--- src/rtl/x_serializer_pkg.sv ---
// Shared definitions for the x serializer and the benches that decode its state.
package x_serializer_pkg;

  // Two-state control: waiting for a word, or shifting one out.
  typedef enum logic {
    IDLE  = 1'b0,
    SHIFT = 1'b1
  } state_e;

  // Level driven on x whenever no word is being shifted.
  localparam logic IDLE_X_DEFAULT = 1'b0;

  // Bit-counter width: clog2(width), never narrower than one bit.
  function automatic int count_width(input int width);
    return (width <= 2) ? 1 : $clog2(width);
  endfunction

endpackage

--- src/rtl/x_serializer.sv ---
// Parallel-to-serial front end: accepts a WIDTH-bit word over valid/ready and
// shifts it out one bit per enabled clock on a registered x, with x_valid and
// last marking the real stimulus cycles. Back-to-back words stream bubble-free.
module x_serializer
  import x_serializer_pkg::*;
#(
  parameter int   WIDTH     = 8,
  parameter logic IDLE_X    = IDLE_X_DEFAULT,
  parameter bit   MSB_FIRST = 1'b1
) (
  input  logic             clk,
  input  logic             reset,
  input  logic [WIDTH-1:0] data_in,
  input  logic             load_valid,
  output logic             load_ready,
  input  logic             advance,
  output logic             x,
  output logic             x_valid,
  output logic             last,
  output logic             busy
);

  localparam int            CW         = count_width(WIDTH);
  localparam logic [CW-1:0] LAST_COUNT = CW'(WIDTH - 1);

  state_e           r_state, w_state_nxt;
  logic [CW-1:0]    r_count, w_count_nxt, w_count_inc;
  logic [WIDTH-1:0] r_shift, w_shift_nxt, w_shifted;
  logic             r_x, w_x_nxt;
  logic             r_x_valid, w_x_valid_nxt;
  logic             r_last, w_last_nxt;
  logic             w_on_final;
  logic             w_accept;
  logic             w_first_bit;
  logic             w_next_bit;

  // The final bit is being consumed this cycle; a new word may slot in here.
  assign w_on_final  = (r_state == SHIFT) && advance && (r_count == LAST_COUNT);
  assign load_ready  = !reset && ((r_state == IDLE) || w_on_final);
  assign w_accept    = load_valid && load_ready;
  assign w_count_inc = r_count + CW'(1);

  // Bit order is fixed per instance. The register rotates rather than shifting
  // in zeros so that every stored bit stays live; the wrapped-around bit is
  // never presented because the counter ends the word first.
  if (MSB_FIRST) begin : g_msb_first
    assign w_first_bit = data_in[WIDTH-1];
    assign w_shifted   = {r_shift[WIDTH-2:0], r_shift[WIDTH-1]};
    assign w_next_bit  = w_shifted[WIDTH-1];
  end else begin : g_lsb_first
    assign w_first_bit = data_in[0];
    assign w_shifted   = {r_shift[0], r_shift[WIDTH-1:1]};
    assign w_next_bit  = w_shifted[0];
  end

  // Next-state and next-output logic for the IDLE/SHIFT controller.
  always_comb begin
    // NOTE: every target gets a hold value first so no path leaves one
    // unassigned; a missing default here would infer a latch.
    w_state_nxt   = r_state;
    w_count_nxt   = r_count;
    w_shift_nxt   = r_shift;
    w_x_nxt       = r_x;
    w_x_valid_nxt = r_x_valid;
    w_last_nxt    = r_last;

    if (w_accept) begin
      // New word: first bit appears on x one cycle after acceptance.
      w_state_nxt   = SHIFT;
      w_count_nxt   = '0;
      w_shift_nxt   = data_in;
      w_x_nxt       = w_first_bit;
      w_x_valid_nxt = 1'b1;
      w_last_nxt    = 1'b0;
    end else if ((r_state == SHIFT) && advance) begin
      if (r_count == LAST_COUNT) begin
        // Final bit consumed with nothing queued behind it.
        w_state_nxt   = IDLE;
        w_count_nxt   = '0;
        w_x_nxt       = IDLE_X;
        w_x_valid_nxt = 1'b0;
        w_last_nxt    = 1'b0;
      end else begin
        w_count_nxt   = w_count_inc;
        w_shift_nxt   = w_shifted;
        w_x_nxt       = w_next_bit;
        w_x_valid_nxt = 1'b1;
        w_last_nxt    = (w_count_inc == LAST_COUNT);
      end
    end
    // SHIFT with advance low: everything holds via the defaults (stall).
  end

  // State and output registers with synchronous active-high reset.
  always_ff @(posedge clk) begin
    // NOTE: sequential state uses non-blocking assignments so every register
    // samples the pre-edge values regardless of statement order.
    if (reset) begin
      r_state   <= IDLE;
      r_count   <= '0;
      r_shift   <= '0;
      r_x       <= IDLE_X;
      r_x_valid <= 1'b0;
      r_last    <= 1'b0;
    end else begin
      r_state   <= w_state_nxt;
      r_count   <= w_count_nxt;
      r_shift   <= w_shift_nxt;
      r_x       <= w_x_nxt;
      r_x_valid <= w_x_valid_nxt;
      r_last    <= w_last_nxt;
    end
  end

  assign x       = r_x;
  assign x_valid = r_x_valid;
  assign last    = r_last;
  assign busy    = (r_state == SHIFT);

endmodule

--- config.mk ---
export PLATFORM = asap7
export DESIGN_NAME = x_serializer
export DESIGN_NICKNAME = d
export VERILOG_FILES = /design/src/rtl/x_serializer_pkg.sv /design/src/rtl/x_serializer.sv
export SDC_FILE = /design/constraint.sdc
export NUM_CORES = 1
export LEC_CHECK = 0
export BUFFER_PORTS_ARGS = -buffer_cell BUFx2_ASAP7_75t_R
export CAP_MARGIN = 0
export CORE_AREA = 1 1 5.6 6.7
export CORNER = TC
export DETAILED_ROUTE_END_ITERATION = 10
export DIE_AREA = 0 0 6.6 7.7
export GPL_TIMING_DRIVEN = 0
export PLACE_DENSITY = 0.73
export SLEW_MARGIN = 0
export SYNTH_ARGS = -nofsm -noshare
export SYNTH_HDL_FRONTEND = slang
export SYNTH_SLANG_ARGS = --single-unit
--- constraint.sdc ---
# times in ps, capacitances in fF
create_clock -name clk -period 210 [get_ports clk]
set_input_delay 10.5 -clock clk [delete_from_list [all_inputs] [get_ports clk]]
set_output_delay 10.5 -clock clk [all_outputs]
set_load 10 [all_outputs]
--- asap7_excerpts/config.mk ---
# Excerpt of asap7/config.mk
# A value set with ?= is a default, which the design's own settings replace.
export DONT_USE_CELLS          = *x1p*_ASAP7* *xp*_ASAP7*
export DONT_USE_CELLS          += SDF* ICG*
export PLACE_DENSITY ?= 0.60
export MIN_ROUTING_LAYER       ?= M2
export MIN_CLK_ROUTING_LAYER   ?= M4
export MAX_ROUTING_LAYER       ?= M7
--- asap7_excerpts/tech.lef ---
# Excerpt of asap7/lef/asap7_tech_1x_201209.lef
LAYER M1
  TYPE ROUTING ;
  DIRECTION VERTICAL ;
  PITCH 0.036 ;
  WIDTH 0.018 ;
END M1
LAYER M2
  TYPE ROUTING ;
  DIRECTION HORIZONTAL ;
  WIDTH 0.018 ;
  PITCH 0.045 0.036 ;
END M2
LAYER M3
  TYPE ROUTING ;
  DIRECTION VERTICAL ;
  PITCH 0.036 ;
  WIDTH 0.018 ;
END M3
LAYER M4
  TYPE ROUTING ;
  DIRECTION HORIZONTAL ;
  PITCH 0.048 ;
  WIDTH 0.024 ;
END M4
LAYER M5
  TYPE ROUTING ;
  DIRECTION VERTICAL ;
  PITCH 0.048 ;
  WIDTH 0.024 ;
END M5
LAYER M6
  TYPE ROUTING ;
  DIRECTION HORIZONTAL ;
  PITCH 0.064 ;
  WIDTH 0.032 ;
END M6
LAYER M7
  TYPE ROUTING ;
  DIRECTION VERTICAL ;
  PITCH 0.064 ;
  WIDTH 0.032 ;
  TYPE ROUTING ;
  DIRECTION VERTICAL ;
END M7
# Excerpt of asap7/lef/asap7sc7p5t_28_R_1x_220121a.lef
SITE asap7sc7p5t
  CLASS CORE ;
  SIZE 0.054 BY 0.270 ;
END asap7sc7p5t
--- asap7_excerpts/setRC.tcl ---
# Excerpt of asap7/setRC.tcl
# Resistance in kohm and capacitance in fF, per um of wire. Final timing uses extracted values instead.
set_layer_rc -layer M2 -resistance 4.62311E-02 -capacitance 1.84542E-01
set_layer_rc -layer M3 -resistance 3.63251E-02 -capacitance 1.53955E-01
set_layer_rc -layer M4 -resistance 2.03083E-02 -capacitance 1.89434E-01
set_layer_rc -layer M5 -resistance 1.93005E-02 -capacitance 1.71593E-01
set_layer_rc -layer M6 -resistance 1.18619E-02 -capacitance 1.76146E-01
set_layer_rc -layer M7 -resistance 1.25311E-02 -capacitance 1.47030E-01
set_wire_rc -signal -resistance 3.23151E-02 -capacitance 1.73323E-01
set_wire_rc -clock -resistance 5.13971E-02 -capacitance 1.44549E-01
--- asap7_excerpts/cells.lib ---
/* An excerpt, not the whole library; the values are those that the flow read. It holds, for a
   selection of cell families, the type with the most total area after synthesis (run 1). It also
   covers part of the worst setup path after layout (run 1). Some of that path's arcs have their
   delay table, with only the index points near the path's slews and loads. The other tables are
   samples, cut to their first index points. All files have the units and conditions of the first.
   Other cells, attributes and tables are omitted. */
/* asap7/lib/NLDM/asap7sc7p5t_AO_RVT_TT_nldm_211120.lib.gz */
library (asap7sc7p5t_AO_RVT_TT_nldm_211120) {
  delay_model : table_lookup;
  capacitive_load_unit (1,ff);
  leakage_power_unit : "1pW";
  time_unit : "1ps";
  voltage_unit : "1V";
  nom_temperature : 25;
  nom_voltage : 0.7;
  operating_conditions (PVT_0P7V_25C) {
    process : 1;
    temperature : 25;
    voltage : 0.7;
  }
  lu_table_template (delay_template_7x7_x1) {
    variable_1 : input_net_transition;
    variable_2 : total_output_net_capacitance;
  }
  cell (AO21x1_ASAP7_75t_R) {
    area : 0.08748;
    pin (Y) {
      direction : output;
      function : "(A1 * A2) + (B)";
      timing () {
        related_pin : "A2";
        timing_sense : positive_unate;
        timing_type : combinational;
        cell_rise (delay_template_7x7_x1) {
          index_1 ("20, 40");
          index_2 ("0.72, 1.44, 2.88");
          values ( \
            "21.2231, 24.5057, 30.5382", \
            "25.2341, 28.6033, 34.7902" \
          );
        }
      }
    }
    pin (A1) {
      direction : input;
      capacitance : 0.556025;
    }
    pin (A2) {
      direction : input;
      capacitance : 0.57002;
    }
    pin (B) {
      direction : input;
      capacitance : 0.570737;
    }
  }
  cell (AO32x1_ASAP7_75t_R) {
    area : 0.11664;
    leakage_power () {
      value : 118.948;
    }
    pin (Y) {
      direction : output;
      function : "(A1 * A2 * A3) + (B1 * B2)";
    }
    pin (A1) {
      direction : input;
      capacitance : 0.502399;
    }
    pin (A2) {
      direction : input;
      capacitance : 0.416872;
    }
    pin (A3) {
      direction : input;
      capacitance : 0.465327;
    }
    pin (B1) {
      direction : input;
      capacitance : 0.443051;
    }
    pin (B2) {
      direction : input;
      capacitance : 0.401133;
    }
  }
}
/* asap7/lib/NLDM/asap7sc7p5t_INVBUF_RVT_TT_nldm_220122.lib.gz */
library (asap7sc7p5t_INVBUF_RVT_TT_nldm_211120) {
  lu_table_template (delay_template_7x7_x1) {
    variable_1 : input_net_transition;
    variable_2 : total_output_net_capacitance;
  }
  power_lut_template (power_template_7x7_x1) {
    variable_1 : input_transition_time;
    variable_2 : total_output_net_capacitance;
  }
  cell (BUFx6f_ASAP7_75t_R) {
    area : 0.1458;
    pin (Y) {
      direction : output;
      function : "A";
      timing () {
        related_pin : "A";
        timing_sense : positive_unate;
        timing_type : combinational;
        cell_rise (delay_template_7x7_x1) {
          index_1 ("20, 40, 80");
          index_2 ("2.88, 5.76");
          values ( \
            "19.7255, 22.1322", \
            "24.7103, 27.1907", \
            "31.5073, 34.1041" \
          );
        }
      }
    }
    pin (A) {
      direction : input;
      capacitance : 1.20287;
    }
  }
  cell (INVx1_ASAP7_75t_R) {
    area : 0.04374;
    leakage_power () {
      value : 51.1588;
    }
    pin (Y) {
      direction : output;
      function : "!A";
      internal_power () {
        related_pin : "A";
        rise_power (power_template_7x7_x1) {
          index_1 ("5, 10");
          index_2 ("0.72, 1.44, 2.88");
          values ( \
            "0.121576, 0.124757, 0.126906", \
            "0.116237, 0.119238, 0.120157" \
          );
        }
      }
    }
    pin (A) {
      direction : input;
      capacitance : 0.619928;
    }
  }
}
/* asap7/lib/NLDM/asap7sc7p5t_SEQ_RVT_TT_nldm_220123.lib */
library (asap7sc7p5t_SEQ_RVT_TT_nldm_220123) {
  lu_table_template (delay_template_7x7) {
    variable_1 : input_net_transition;
    variable_2 : total_output_net_capacitance;
  }
  power_lut_template (passive_power_template_7x1) {
    variable_1 : input_transition_time;
  }
  cell (DFFHQNx1_ASAP7_75t_R) {
    area : 0.2916;
    leakage_power () {
      value : 229.737;
    }
    pin (QN) {
      direction : output;
      function : "IQN";
    }
    pin (CLK) {
      direction : input;
      capacitance : 0.474736;
      internal_power () {
        when : "(!D * !QN)";
        fall_power (passive_power_template_7x1) {
          index_1 ("5, 10");
          values ( \
            "0.573837, 0.570405" \
          );
        }
      }
    }
    pin (D) {
      direction : input;
      capacitance : 0.558822;
    }
    ff (IQN,IQNN) {
      clocked_on : "CLK";
      next_state : "!D";
    }
  }
  cell (DFFHQNx2_ASAP7_75t_R) {
    area : 0.30618;
    pin (QN) {
      direction : output;
      function : "IQN";
      timing () {
        related_pin : "CLK";
        timing_sense : non_unate;
        timing_type : rising_edge;
        cell_fall (delay_template_7x7) {
          index_1 ("20, 40, 80");
          index_2 ("2.88, 5.76");
          values ( \
            "68.0518, 77.445", \
            "73.7106, 83.1076", \
            "81.5261, 90.9239" \
          );
        }
      }
    }
    pin (CLK) {
      direction : input;
      capacitance : 0.474859;
    }
    pin (D) {
      direction : input;
      capacitance : 0.559029;
    }
    ff (IQN,IQNN) {
      clocked_on : "CLK";
      next_state : "!D";
    }
  }
}
/* asap7/lib/NLDM/asap7sc7p5t_SIMPLE_RVT_TT_nldm_211120.lib.gz */
library (asap7sc7p5t_SIMPLE_RVT_TT_nldm_211120) {
  lu_table_template (delay_template_7x7_x1) {
    variable_1 : input_net_transition;
    variable_2 : total_output_net_capacitance;
  }
  cell (AND2x2_ASAP7_75t_R) {
    area : 0.08748;
    leakage_power () {
      value : 149.786;
    }
    pin (Y) {
      direction : output;
      function : "(A * B)";
    }
    pin (A) {
      direction : input;
      capacitance : 0.483326;
    }
    pin (B) {
      direction : input;
      capacitance : 0.526322;
    }
  }
  cell (AND2x4_ASAP7_75t_R) {
    area : 0.1458;
    pin (Y) {
      direction : output;
      function : "(A * B)";
      timing () {
        related_pin : "B";
        timing_sense : positive_unate;
        timing_type : combinational;
        cell_rise (delay_template_7x7_x1) {
          index_1 ("5, 10");
          index_2 ("2.88, 5.76");
          values ( \
            "18.6756, 22.2682", \
            "20.1789, 23.7591" \
          );
        }
      }
    }
    pin (A) {
      direction : input;
      capacitance : 1.02282;
    }
    pin (B) {
      direction : input;
      capacitance : 0.986417;
    }
  }
  cell (NOR2x1_ASAP7_75t_R) {
    area : 0.08748;
    leakage_power () {
      value : 82.0628;
    }
    pin (Y) {
      direction : output;
      function : "(!A * !B)";
    }
    pin (A) {
      direction : input;
      capacitance : 1.00136;
    }
    pin (B) {
      direction : input;
      capacitance : 1.01718;
    }
  }
  cell (NOR3x2_ASAP7_75t_R) {
    area : 0.2916;
    pin (Y) {
      direction : output;
      function : "(!A * !B * !C)";
      timing () {
        related_pin : "B";
        timing_sense : negative_unate;
        timing_type : combinational;
        cell_rise (delay_template_7x7_x1) {
          index_1 ("10, 20, 40");
          index_2 ("1.44, 2.88, 5.76");
          values ( \
            "13.0509, 15.9898, 21.7758", \
            "15.4369, 18.6342, 24.459", \
            "18.5781, 22.4083, 29.201" \
          );
        }
      }
    }
    pin (A) {
      direction : input;
      capacitance : 2.66285;
    }
    pin (B) {
      direction : input;
      capacitance : 2.60414;
    }
    pin (C) {
      direction : input;
      capacitance : 2.40228;
    }
  }
}
==> The excerpt's cells in the synthesized netlist (run 1) <==
{ "synth_cell_usage": {"columns": ["lib_cell", "count", "area_um2"], "rows": [
  ["DFFHQNx1", 15, 4.374],
  ["INVx1", 16, 0.700],
  ["AND2x2", 7, 0.612],
  ["AO32x1", 5, 0.583],
  ["NOR2x1", 5, 0.437],
  ["BUFx6f", 2, 0.292],
  ["NOR3x2", 1, 0.292],
  ["AO21x1", 3, 0.262],
  ["types not in the excerpt (20)", 36, 4.126],
  ["all cells", 90, 11.679]
]} }

==> Worst setup path after layout (run 1), arc by arc <==
Loads are pin plus wire capacitance. Wire resistance can move a delay away from a plain table lookup.
{ "layout_launch": {"kind": "register to output", "launch_clock_arrival_ps": 42.6} }
{ "layout_arcs": {"columns": ["lib_cell", "pins", "edges", "input_wire_delay_ps", "input_slew_ps", "fanout", "output_load_fF", "arc_delay_ps", "out_arrival_ps"], "rows": [
  ["DFFHQNx2", "CLK -> QN", "rise -> fall", 0.0, 26.9, 2, 3.35, 71.4, 114.1],
  ["NOR3x2", "B -> Y", "fall -> rise", 0.2, 32.3, 3, 2.37, 19.6, 133.9],
  ["AO21x1", "A2 -> Y", "rise -> rise", 0.2, 25.3, 2, 1.89, 27.4, 161.6],
  ["BUFx6f", "A -> Y", "rise -> rise", 0.1, 21.3, 2, 2.33, 19.6, 181.2],
  ["AND2x4", "B -> Y", "rise -> rise", 0.2, 8.1, 1, 2.37, 18.9, 200.4],
  ["BUFx12f", "A -> Y", "rise -> rise", 0.2, 11.1, 1, 10.10, 18.8, 219.3]
]} }
{ "layout_capture": {"t_arrival_ps": 220.3, "required_time_ps": 199.5, "setup_slack_ps": -20.8} }

==> results of run 1 <==
what timing repair did:
item,CTS,global route
setup buffers,5,1
endpoints found under the setup margin,11,11
pin swaps,6,1
cloned,1,0
hold buffers,7,0
endpoints found under the hold margin,6,0
gates resized for setup,10,0
power groups by stage:
stage | registers, W | logic [W] | clock network, W
2_1_floorplan | 0.0000974 | 0.0000336 | 0
3_3_place_gp | 0.0000978 | 0.0000410 | 0
3_5_place_dp | 0.0000978 | 0.0000413 | 0
4_1_cts | 0.0000939 | 0.0000495 | 0.0000467
5_1_grt | 0.0000942 | 0.0000504 | 0.0000493
6_report | 0.0000939 | 0.0000486 | 0.0000462
cell usage after synthesis:
library cell / count / area (sq um)
NOR3x2: 1 / 0.292
AND3x1: 4 / 0.350
XOR2x2: 1 / 0.160
OR4x2: 2 / 0.233
AND5x1: 1 / 0.117
XNOR2x2: 1 / 0.160
BUFx6f: 2 / 0.292
OA21x2: 4 / 0.408
NAND2x1: 1 / 0.0875
AO32x1: 5 / 0.583
AND2x2: 7 / 0.612
AO33x2: 3 / 0.437
NOR3x1: 1 / 0.160
OR3x2: 1 / 0.102
DFFHQNx1: 15 / 4.37
OR3x1: 1 / 0.0875
AOI211x1: 2 / 0.350
INVx1: 16 / 0.700
NOR2x1: 5 / 0.437
AOI21x1: 4 / 0.467
BUFx4f: 1 / 0.117
BUFx2: 2 / 0.146
OA211x2: 1 / 0.117
AO221x1: 1 / 0.146
INVx2: 1 / 0.0583
AO21x1: 3 / 0.262
AO21x2: 3 / 0.306
OAI21x1: 1 / 0.117
worst min-delay path by stage:
stage	start	to	depth (start not counted)
after floorplan	load_valid	busy$_SDFFE_PP0P_	1
after global placement	reset	x_valid$_SDFFE_PP0P_	2
after detailed placement	reset	x_valid$_SDFFE_PP0P_	2
after CTS	reset	r_shift[7]$_SDFFE_PP0P_	3
after global routing	reset	r_shift[7]$_SDFFE_PP0P_	3
final	reset	r_shift[7]$_SDFFE_PP0P_	3
through the flow:
stage	setup TNS (ps)	area (sq um)
floorplan	-15.2	11.7
global placement	-82.9	13.9
detailed placement	-96.8	13.9
CTS	-112	15.6
global route	-164	15.5
finish	-110	15.5
routing by layer:
metal / global-route usage / share of wire / vias up / wire length [um]
M1: - / - / 374 / -
M2: 0.116 / 0.36 / 459 / 79
M3: 0.120 / 0.50 / 41 / 110
M4: 0.0161 / 0.060 / 17 / 13
M5: 0.0302 / 0.064 / 0 / 14
M6: 0 / 0 / 0 / 0
M7: 0 / 0 / - / 0
worst max-delay path, delay by kind of cell (launching register included):
family / cells / cell delay [ps]
DFF: 1 / 71
and+or+nand+nor: 2 / 39
buffers and inverters: 2 / 38
AOI/OAI and AO/OA: 1 / 27
flip-flops by register name (all words and copies together), names as in the netlist:
| signal | flops |
|---|---|
| r_shift | 8 |
| r_count | 3 |
| busy | 1 |
| last | 1 |
| x | 1 |
| x_valid | 1 |
cell type report:
cell class / instances / area (sq um)
Timing Repair Buffer: 27 / 2.25
Multi-Input combinational cell: 53 / 6.11
Fill cell: 132 / 8.97
Inverter: 17 / 0.758
Clock buffer: 4 / 0.292
Sequential cell: 15 / 4.40
Tap cell: 40 / 1.17
Buffer: 5 / 0.554
cells by family (layout without fill, tap and decap cells):
kind of cell / count (synthesis) / in the layout / synth area share
AOI/OAI and AO/OA: 27 / 27 / 0.273
and+or+nand+nor: 24 / 24 / 0.212
buffers and inverters: 22 / 53 / 0.112
DFF: 15 / 15 / 0.375
xor gates and xnor gates: 2 / 2 / 0.0275
==> results.toml, run 1 <==
[power_and_ir_drop]
switching_share = 0.292
pwr_density_cell_mw_per_mm2 = 12200
p_seq_frac = 0.498
power_frac_clock = 0.245
power.leakage_nw = 13.4
p_total_w = 0.000189
internal-power_w = 0.000134
combinationalPowerShare = 0.258
peakVddDrop_mv = 4.43
switching_power_w = 0.0000552

[timing]
slew_violations = 0
fmax_ghz = 4.33
holdWs_ps = 1.51
period_share = 1.10
tightest_slew_ps = 53.9
finalCriticalPeriod_ps = 231
setup_viol = 9
rsz0062_at_grt = "true"
relSlewSlack = 0.831
finalClockSkew_ps = 2.67
finalHoldViolCount = 0
setup_slack_ps = -20.8

[logic_synthesis]
synth_area_sq_um = 11.7
ys_ff_latch = 15
avgSynthCellArea_sq_um = 0.130
yosysUniqueCellTypes = 28
ys_warn_count = 1
synthCells = 90
synth_fp_nets = 102
seq_area_frac_synth = 0.375

[clock_network]
ctsRootBufferMaster = "BUFx2"
cts.sinks = 15
cts.htree.levels = 1
cts_tree = "built"
worstSkewPairLatency_ps = 43
clkSlewWorstSetupHoldPaths_ps = 27
cts_buffer_depth = 2
cts_buffers = 3

[setup_path]
timing.rr.end = "r_shift[0]$_SDFFE_PP0P_"
r2r_slack_ps = -20
crit_path_max_incr_delay_ps = 71
worstSetupPathType = "flip-flop to output port"
worst_r2r_path_depth = 5
worstSetupStartpoint = "r_count[0]$_SDFFE_PP0P_"
crit_chain = "NOR3x2 -> AO21x1 -> BUFx6f -> AND2x4 -> BUFx12f"
cp-start-kind = "flip-flop"
required_ps = 200
cpMaxStageDelayCell = "DFFHQNx2"
path_max_fanout = 3
critPathArrivalTime_ps = 220
critPathCaptureType = "output port"
setup.worst_path.end = "load_ready"
r2r_start = "r_count[1]$_SDFFE_PP0P_"

[final_layout]
area_delta_synth_final_pct = 33.0
mostFrequentLayoutCells = "26 x BUFx2, 16 x INVx1, 13 x DFFHQNx1"
final_core_util = 0.634
diodes = 0
final_common_cell = "BUFx2"
drive_gt1_frac = 0.521
final_nets = 134
fin_cells = 161

[drt]
first_pass_iters = 3
via_per_inst = 5.53
dr.first_iter.drc_count = 22
vias = 891
drtAntennaViolNets = 0
drcViolationCount = 0
routedWlPerCell_um = 1.35
routed_wl_um = 218

[grt]
grt_use_total = 0.0582
grt_pass1_vias = 889
grt_pass1_wl_um = 368
grt_max_degree = 11
grt_overflow = 0

[placed_design]
dp_slack_ps = -13.7
hpwl_um = 152
portBuffers = 14
gp_congestion = 0.495
placed_cells = 144

[floorplan]
initial_core_util = 0.477
rows = 20
die_y_um = 7.70
dieArea_sq_um = 50.8
io-pin-count = 17
chipWidth_um = 6.60
core-area_sq_um = 24.5

[run]
drv_cap = 0

[hold_path]
hold_path.class = "primary input to flip-flop"

[outcome]
violations = "setup timing"
status = "complete, but fails checks"
Power figures use the tool's default switching activity.
==> run 2, diff against run 1 <==
--- a/config.mk
+++ b/config.mk
@@ -13,7 +13,9 @@
 export DIE_AREA = 0 0 6.6 7.7
 export GPL_TIMING_DRIVEN = 0
 export PLACE_DENSITY = 0.73
+export RECOVER_POWER = 100
 export SLEW_MARGIN = 0
 export SYNTH_ARGS = -nofsm -noshare
 export SYNTH_HDL_FRONTEND = slang
 export SYNTH_SLANG_ARGS = --single-unit
+export TNS_END_PERCENT = 20
==> results.toml, run 2 (synthesis results as in run 1) <==
[outcome]
status = "complete, but fails checks"
violations = "setup timing"

[grt]
grt_overflow = 0
grt_use_total = 0.0561
grt_pass1_vias = 879
grt_pass1_wl_um = 363
grt_max_degree = 11

[drt]
drcViolationCount = 0
routed_wl_um = 210
drtAntennaViolNets = 0
first_pass_iters = 3
via_per_inst = 5.54
vias = 898
dr.first_iter.drc_count = 25
routedWlPerCell_um = 1.30

[setup_path]
required_ps = 251
critPathArrivalTime_ps = 264
crit_path_max_incr_delay_ps = 67
critPathCaptureType = "flip-flop"
cpMaxStageDelayCell = "DFFHQNx2"
path_buf_inv = 1
cp-start-kind = "flip-flop"
crit_chain = "NOR3x2 -> BUFx6f -> OR3x2 -> AO33x2 -> AO21x2"
path_max_fanout = 7
crit_family = "compound AO/OA/AOI/OAI gates"
worstSetupPathType = "flip-flop to flip-flop"

[clock_network]
cts_tree = "built"
cts.sinks = 15
cts_buffers = 3
cts_buffer_depth = 2
clkSlewWorstSetupHoldPaths_ps = 26
worstSkewPairLatency_ps = 42
cts.htree.levels = 1
ctsRootBufferMaster = "BUFx2"

[power_and_ir_drop]
p_seq_frac = 0.500
power.leakage_nw = 13.6
switching_share = 0.289
peakVddDrop_mv = 4.47
pwr_density_cell_mw_per_mm2 = 12000
combinationalPowerShare = 0.257
power_frac_clock = 0.243
internal-power_w = 0.000133
switching_power_w = 0.0000542

[placed_design]
portBuffers = 14
hpwl_um = 157
placed_cells = 144
gp_congestion = 0.474

[run]
drv_cap = 0

[final_layout]
reg_top3 = "r_shift: 8 flops, r_count: 3 flops"
final_common_cell = "BUFx2"
final_nets = 135
seqCellArea_sq_um = 4.40
regMostFlops = "r_shift"
drive_gt1_frac = 0.533
area_delta_synth_final_pct = 33.7
multi_input_area_sq_um = 6.12
fin_cells = 162
mostFrequentLayoutCells = "27 x BUFx2, 16 x INVx1, 13 x DFFHQNx1"
largest_register_ffs = 8
num-fill-cells = 136
diodes = 0

[floorplan]
rows = 20
dieArea_sq_um = 50.8
core-area_sq_um = 24.5
io-pin-count = 17
chipWidth_um = 6.60
die_y_um = 7.70
initial_core_util = 0.477

[hold_path]
hold_path.class = "primary input to flip-flop"

[timing]
tightest_slew_ps = 51.4
tns_ps = -52.7
fmax_ghz = 4.47
relSlewSlack = 0.839
setup_slack_ps = -13.6
finalHoldViolCount = 0
finalCriticalPeriod_ps = 224
finalClockSkew_ps = 2.71
rsz0062_at_grt = "true"
period_share = 1.06
slew_violations = 0
setup_viol = 6
-- run 2: changes by cell type in the layout (fill, tap and decap cells not counted) --
cell | before | now
BUFx2 | 26 | 27
AO21x1 | 3 | 2
AO21x2 | 3 | 4
-- run 2: area by class of cell --
| type | instances | area share |
|---|---|---|
| multi-input combinational | 53 | 0.392 |
| sequential | 15 | 0.282 |
| timing repair buffer | 29 | 0.158 |
| tap | 40 | 0.0747 |
| inverter | 17 | 0.0486 |
| buffer | 4 | 0.0261 |
| clock buffer | 4 | 0.0187 |
-- run 2: path summary, 6_finish.rpt --
path,end,slack (ps),cells after the start,startpoint
worst min-delay path,x$_SDFFE_PP0P_,9,3,data_in[7]
worst min register to register,r_shift[2]$_SDFFE_PP0P_,61,1,r_shift[2]$_SDFFE_PP0P_
worst max-delay path,r_shift[5]$_SDFFE_PP0P_,-14,5,r_count[1]$_SDFFE_PP0P_
worst max register to register,r_shift[5]$_SDFFE_PP0P_,-14,5,r_count[1]$_SDFFE_PP0P_
-- run 2: repair_timing --
item / 4_1_cts / 5_1_grt
hold buffers: 7 / 1
pin swaps: 4 / 1
hold endpoints to repair: 6 / 2
setup buffers: 6 / 1
gates resized for setup: 6 / 4
setup endpoints to repair: 11 / 11
-- run 2: layer usage --
metal	wire [um]	vias to the layer above	global-route usage
M7	0	-	0
M6	0	0	0
M5	11	0	0.0251
M4	10	17	0.0178
M3	113	37	0.119
M2	74	468	0.110
M1	-	376	-
-- run 2: worst reg2reg max path: cells and delay by family (launching register included) --
family	cells	stage delay (ps)
DFF	1	67
AOI/OAI and AO/OA	2	68
buffers and inverters	1	22
and+or+nand+nor	2	65
-- run 2: power by group through the flow --
stage                logic, W  clock network [W]  registers (W)
floorplan           0.0000336                  0      0.0000974
global placement    0.0000410                  0      0.0000977
detailed placement  0.0000412                  0      0.0000978
CTS                 0.0000484          0.0000467      0.0000939
global route        0.0000502          0.0000489      0.0000942
finish              0.0000483          0.0000456      0.0000938
-- run 2: stage by stage --
stage | area, sq um | hold WS, ps | setup WS [ps] | total power, W | util
6_report | 15.6 | 8.82 | -13.6 | 0.000188 | 0.638
5_1_grt | 15.6 | 6.71 | -17.8 | 0.000193 | 0.638
4_1_cts | 15.5 | 0.709 | -16.4 | 0.000189 | 0.632
3_5_place_dp | 13.9 | 34.6 | -15.0 | 0.000139 | 0.567
3_3_place_gp | 13.9 | 34.4 | -12.6 | 0.000139 | 0.567
2_1_floorplan | 11.7 | 21.4 | -3.89 | 0.000131 | -
==> run 3, diff against run 2 <==
--- a/config.mk
+++ b/config.mk
@@ -9,11 +9,11 @@
 export CAP_MARGIN = 0
 export CORE_AREA = 1 1 5.6 6.7
 export CORNER = TC
+export CTS_CLUSTER_SIZE = 24
 export DETAILED_ROUTE_END_ITERATION = 10
 export DIE_AREA = 0 0 6.6 7.7
 export GPL_TIMING_DRIVEN = 0
-export PLACE_DENSITY = 0.73
-export RECOVER_POWER = 100
+export PLACE_DENSITY = 0.69
 export SLEW_MARGIN = 0
 export SYNTH_ARGS = -nofsm -noshare
 export SYNTH_HDL_FRONTEND = slang
==> results.toml, run 3 (synthesis results as in run 1) <==
[floorplan]
io-pin-count = 17
die_y_um = 7.70
dieArea_sq_um = 50.8
core-area_sq_um = 24.5
chipWidth_um = 6.60
rows = 20
initial_core_util = 0.477

[outcome]
status = "complete, but fails checks"
violations = "setup timing"

[timing]
slew_violations = 0
tightest_slew_ps = 50.5
relSlewSlack = 0.842
fmax_ghz = 4.44
finalCriticalPeriod_ps = 225
setup_slack_ps = -15.2
finalClockSkew_ps = 3.38
finalHoldViolCount = 0
period_share = 1.07
rsz0062_at_grt = "true"
holdWs_ps = 4.73
setup_viol = 8

[clock_network]
worstSkewPairLatency_ps = 44
cts.htree.levels = 1
cts_buffers = 3
ctsRootBufferMaster = "BUFx2"
cts_buffer_depth = 2
cts_tree = "built"
cts.sinks = 15
clkSlewWorstSetupHoldPaths_ps = 30

[placed_design]
placed_cells = 144
portBuffers = 14
hpwl_um = 159
dp_slack_ps = -14.1
gp_congestion = 0.505
placedInstanceArea_sq_um = 13.9

[drt]
dr.first_iter.drc_count = 13
drtAntennaViolNets = 0
first_pass_iters = 2
drcViolationCount = 0
vias = 904
routedWlPerCell_um = 1.32
routed_wl_um = 211
via_per_inst = 5.65

[final_layout]
final_nets = 133
drive_gt1_frac = 0.517
largest_register_ffs = 8
fin_cells = 160
diodes = 0
num-fill-cells = 145
final_common_cell = "BUFx2"
seqCellArea_sq_um = 4.40
final_core_util = 0.636
regMostFlops = "r_shift"
mostFrequentLayoutCells = "25 x BUFx2, 16 x INVx1, 13 x DFFHQNx1"
area_delta_synth_final_pct = 33.3
fin_area_sq_um = 15.6
multi_input_area_sq_um = 6.05
reg_top3 = "r_shift: 8 flops, r_count: 3 flops"

[power_and_ir_drop]
pwr_density_cell_mw_per_mm2 = 13100
internal-power_w = 0.000147
peakVddDrop_mv = 4.94
switching_share = 0.278
combinationalPowerShare = 0.227
power_frac_clock = 0.313
power.leakage_nw = 13.7
switching_power_w = 0.0000569
p_seq_frac = 0.460

[grt]
grt_max_degree = 11
grt_use_total = 0.0563
grt_pass1_vias = 896
grt_overflow = 0
grtUsagem4 = 0.0161
gr-usage-m2 = 0.105
grt_pass1_wl_um = 363
grt-busiest-layer = "M3"
use_m3 = 0.124

[setup_path]
path_buf_inv = 1
critPathCaptureType = "flip-flop"
critPathArrivalTime_ps = 268
crit_path_max_incr_delay_ps = 70
crit_family = "flip-flops"
crit_chain = "NOR3x2 -> BUFx6f -> OR3x2 -> AO33x2 -> AO21x2"
cpMaxStageDelayCell = "DFFHQNx1"
path_max_fanout = 7
worstSetupPathType = "flip-flop to flip-flop"
cp-start-kind = "flip-flop"
required_ps = 253

[hold_path]
hold_path.class = "primary input to flip-flop"

[run]
drv_cap = 0
## run 3: cell types whose count changed in the layout (fill, tap and decap cells not counted), sizes merged
cell	change
BUF	-2
## run 3: area by class of cell
type	count	share of cell area
clock buffer	4	0.0272
multi-input combinational	53	0.389
buffer	4	0.0262
timing repair buffer	27	0.152
inverter	17	0.0487
tap	40	0.0749
sequential	15	0.283
## run 3: power by group through the flow
| stage | Sequential, W | Combinational [W] | Clock, W |
|---|---|---|---|
| after floorplan | 0.0000974 | 0.0000336 | 0 |
| after global placement | 0.0000977 | 0.0000411 | 0 |
| after detailed placement | 0.0000978 | 0.0000413 | 0 |
| after CTS | 0.0000939 | 0.0000477 | 0.0000639 |
| after global routing | 0.0000941 | 0.0000484 | 0.0000665 |
| final | 0.0000939 | 0.0000465 | 0.0000639 |
## run 3: per-stage QoR
step           TNS (ps)  total power (W)
3_5_place_dp      -96.2         0.000139
5_1_grt            -118         0.000209
4_1_cts           -89.8         0.000206
2_1_floorplan     -15.2         0.000131
6_report          -64.5         0.000204
3_3_place_gp      -88.3         0.000139
## run 3: tightest hold or removal path: cells and delay by family
family | cells | cell delay, ps
AOI/OAI and AO/OA | 1 | 23
buffers and inverters | 2 | 33
## run 3: path summary, 6_finish.rpt
kind         slack (ps)                      end  cells past startpoint                    start
max reg2reg         -15  r_shift[0]$_SDFFE_PP0P_                      5  r_count[2]$_SDFFE_PP0P_
max                 -15  r_shift[0]$_SDFFE_PP0P_                      5  r_count[2]$_SDFFE_PP0P_
min reg2reg          61  r_shift[7]$_SDFFE_PP0P_                      1  r_shift[7]$_SDFFE_PP0P_
min                   5           x$_SDFFE_PP0P_                      3               data_in[7]
## run 3: what timing repair did
action / CTS / global route
gates resized for setup: 8 / 2
endpoints found under the setup margin: 11 / 11
setup buffers: 4 / 2
hold buffers: 7 / 0
hold endpoints to repair: 6 / 0
pin swaps: 4 / 5
## run 3: layer usage
metal	share of wire	up-vias	wire [um]
M7	0	-	0
M4	0.052	19	11
M6	0	0	0
M5	0.057	0	12
M1	-	372	-
M3	0.55	44	116
M2	0.34	469	72
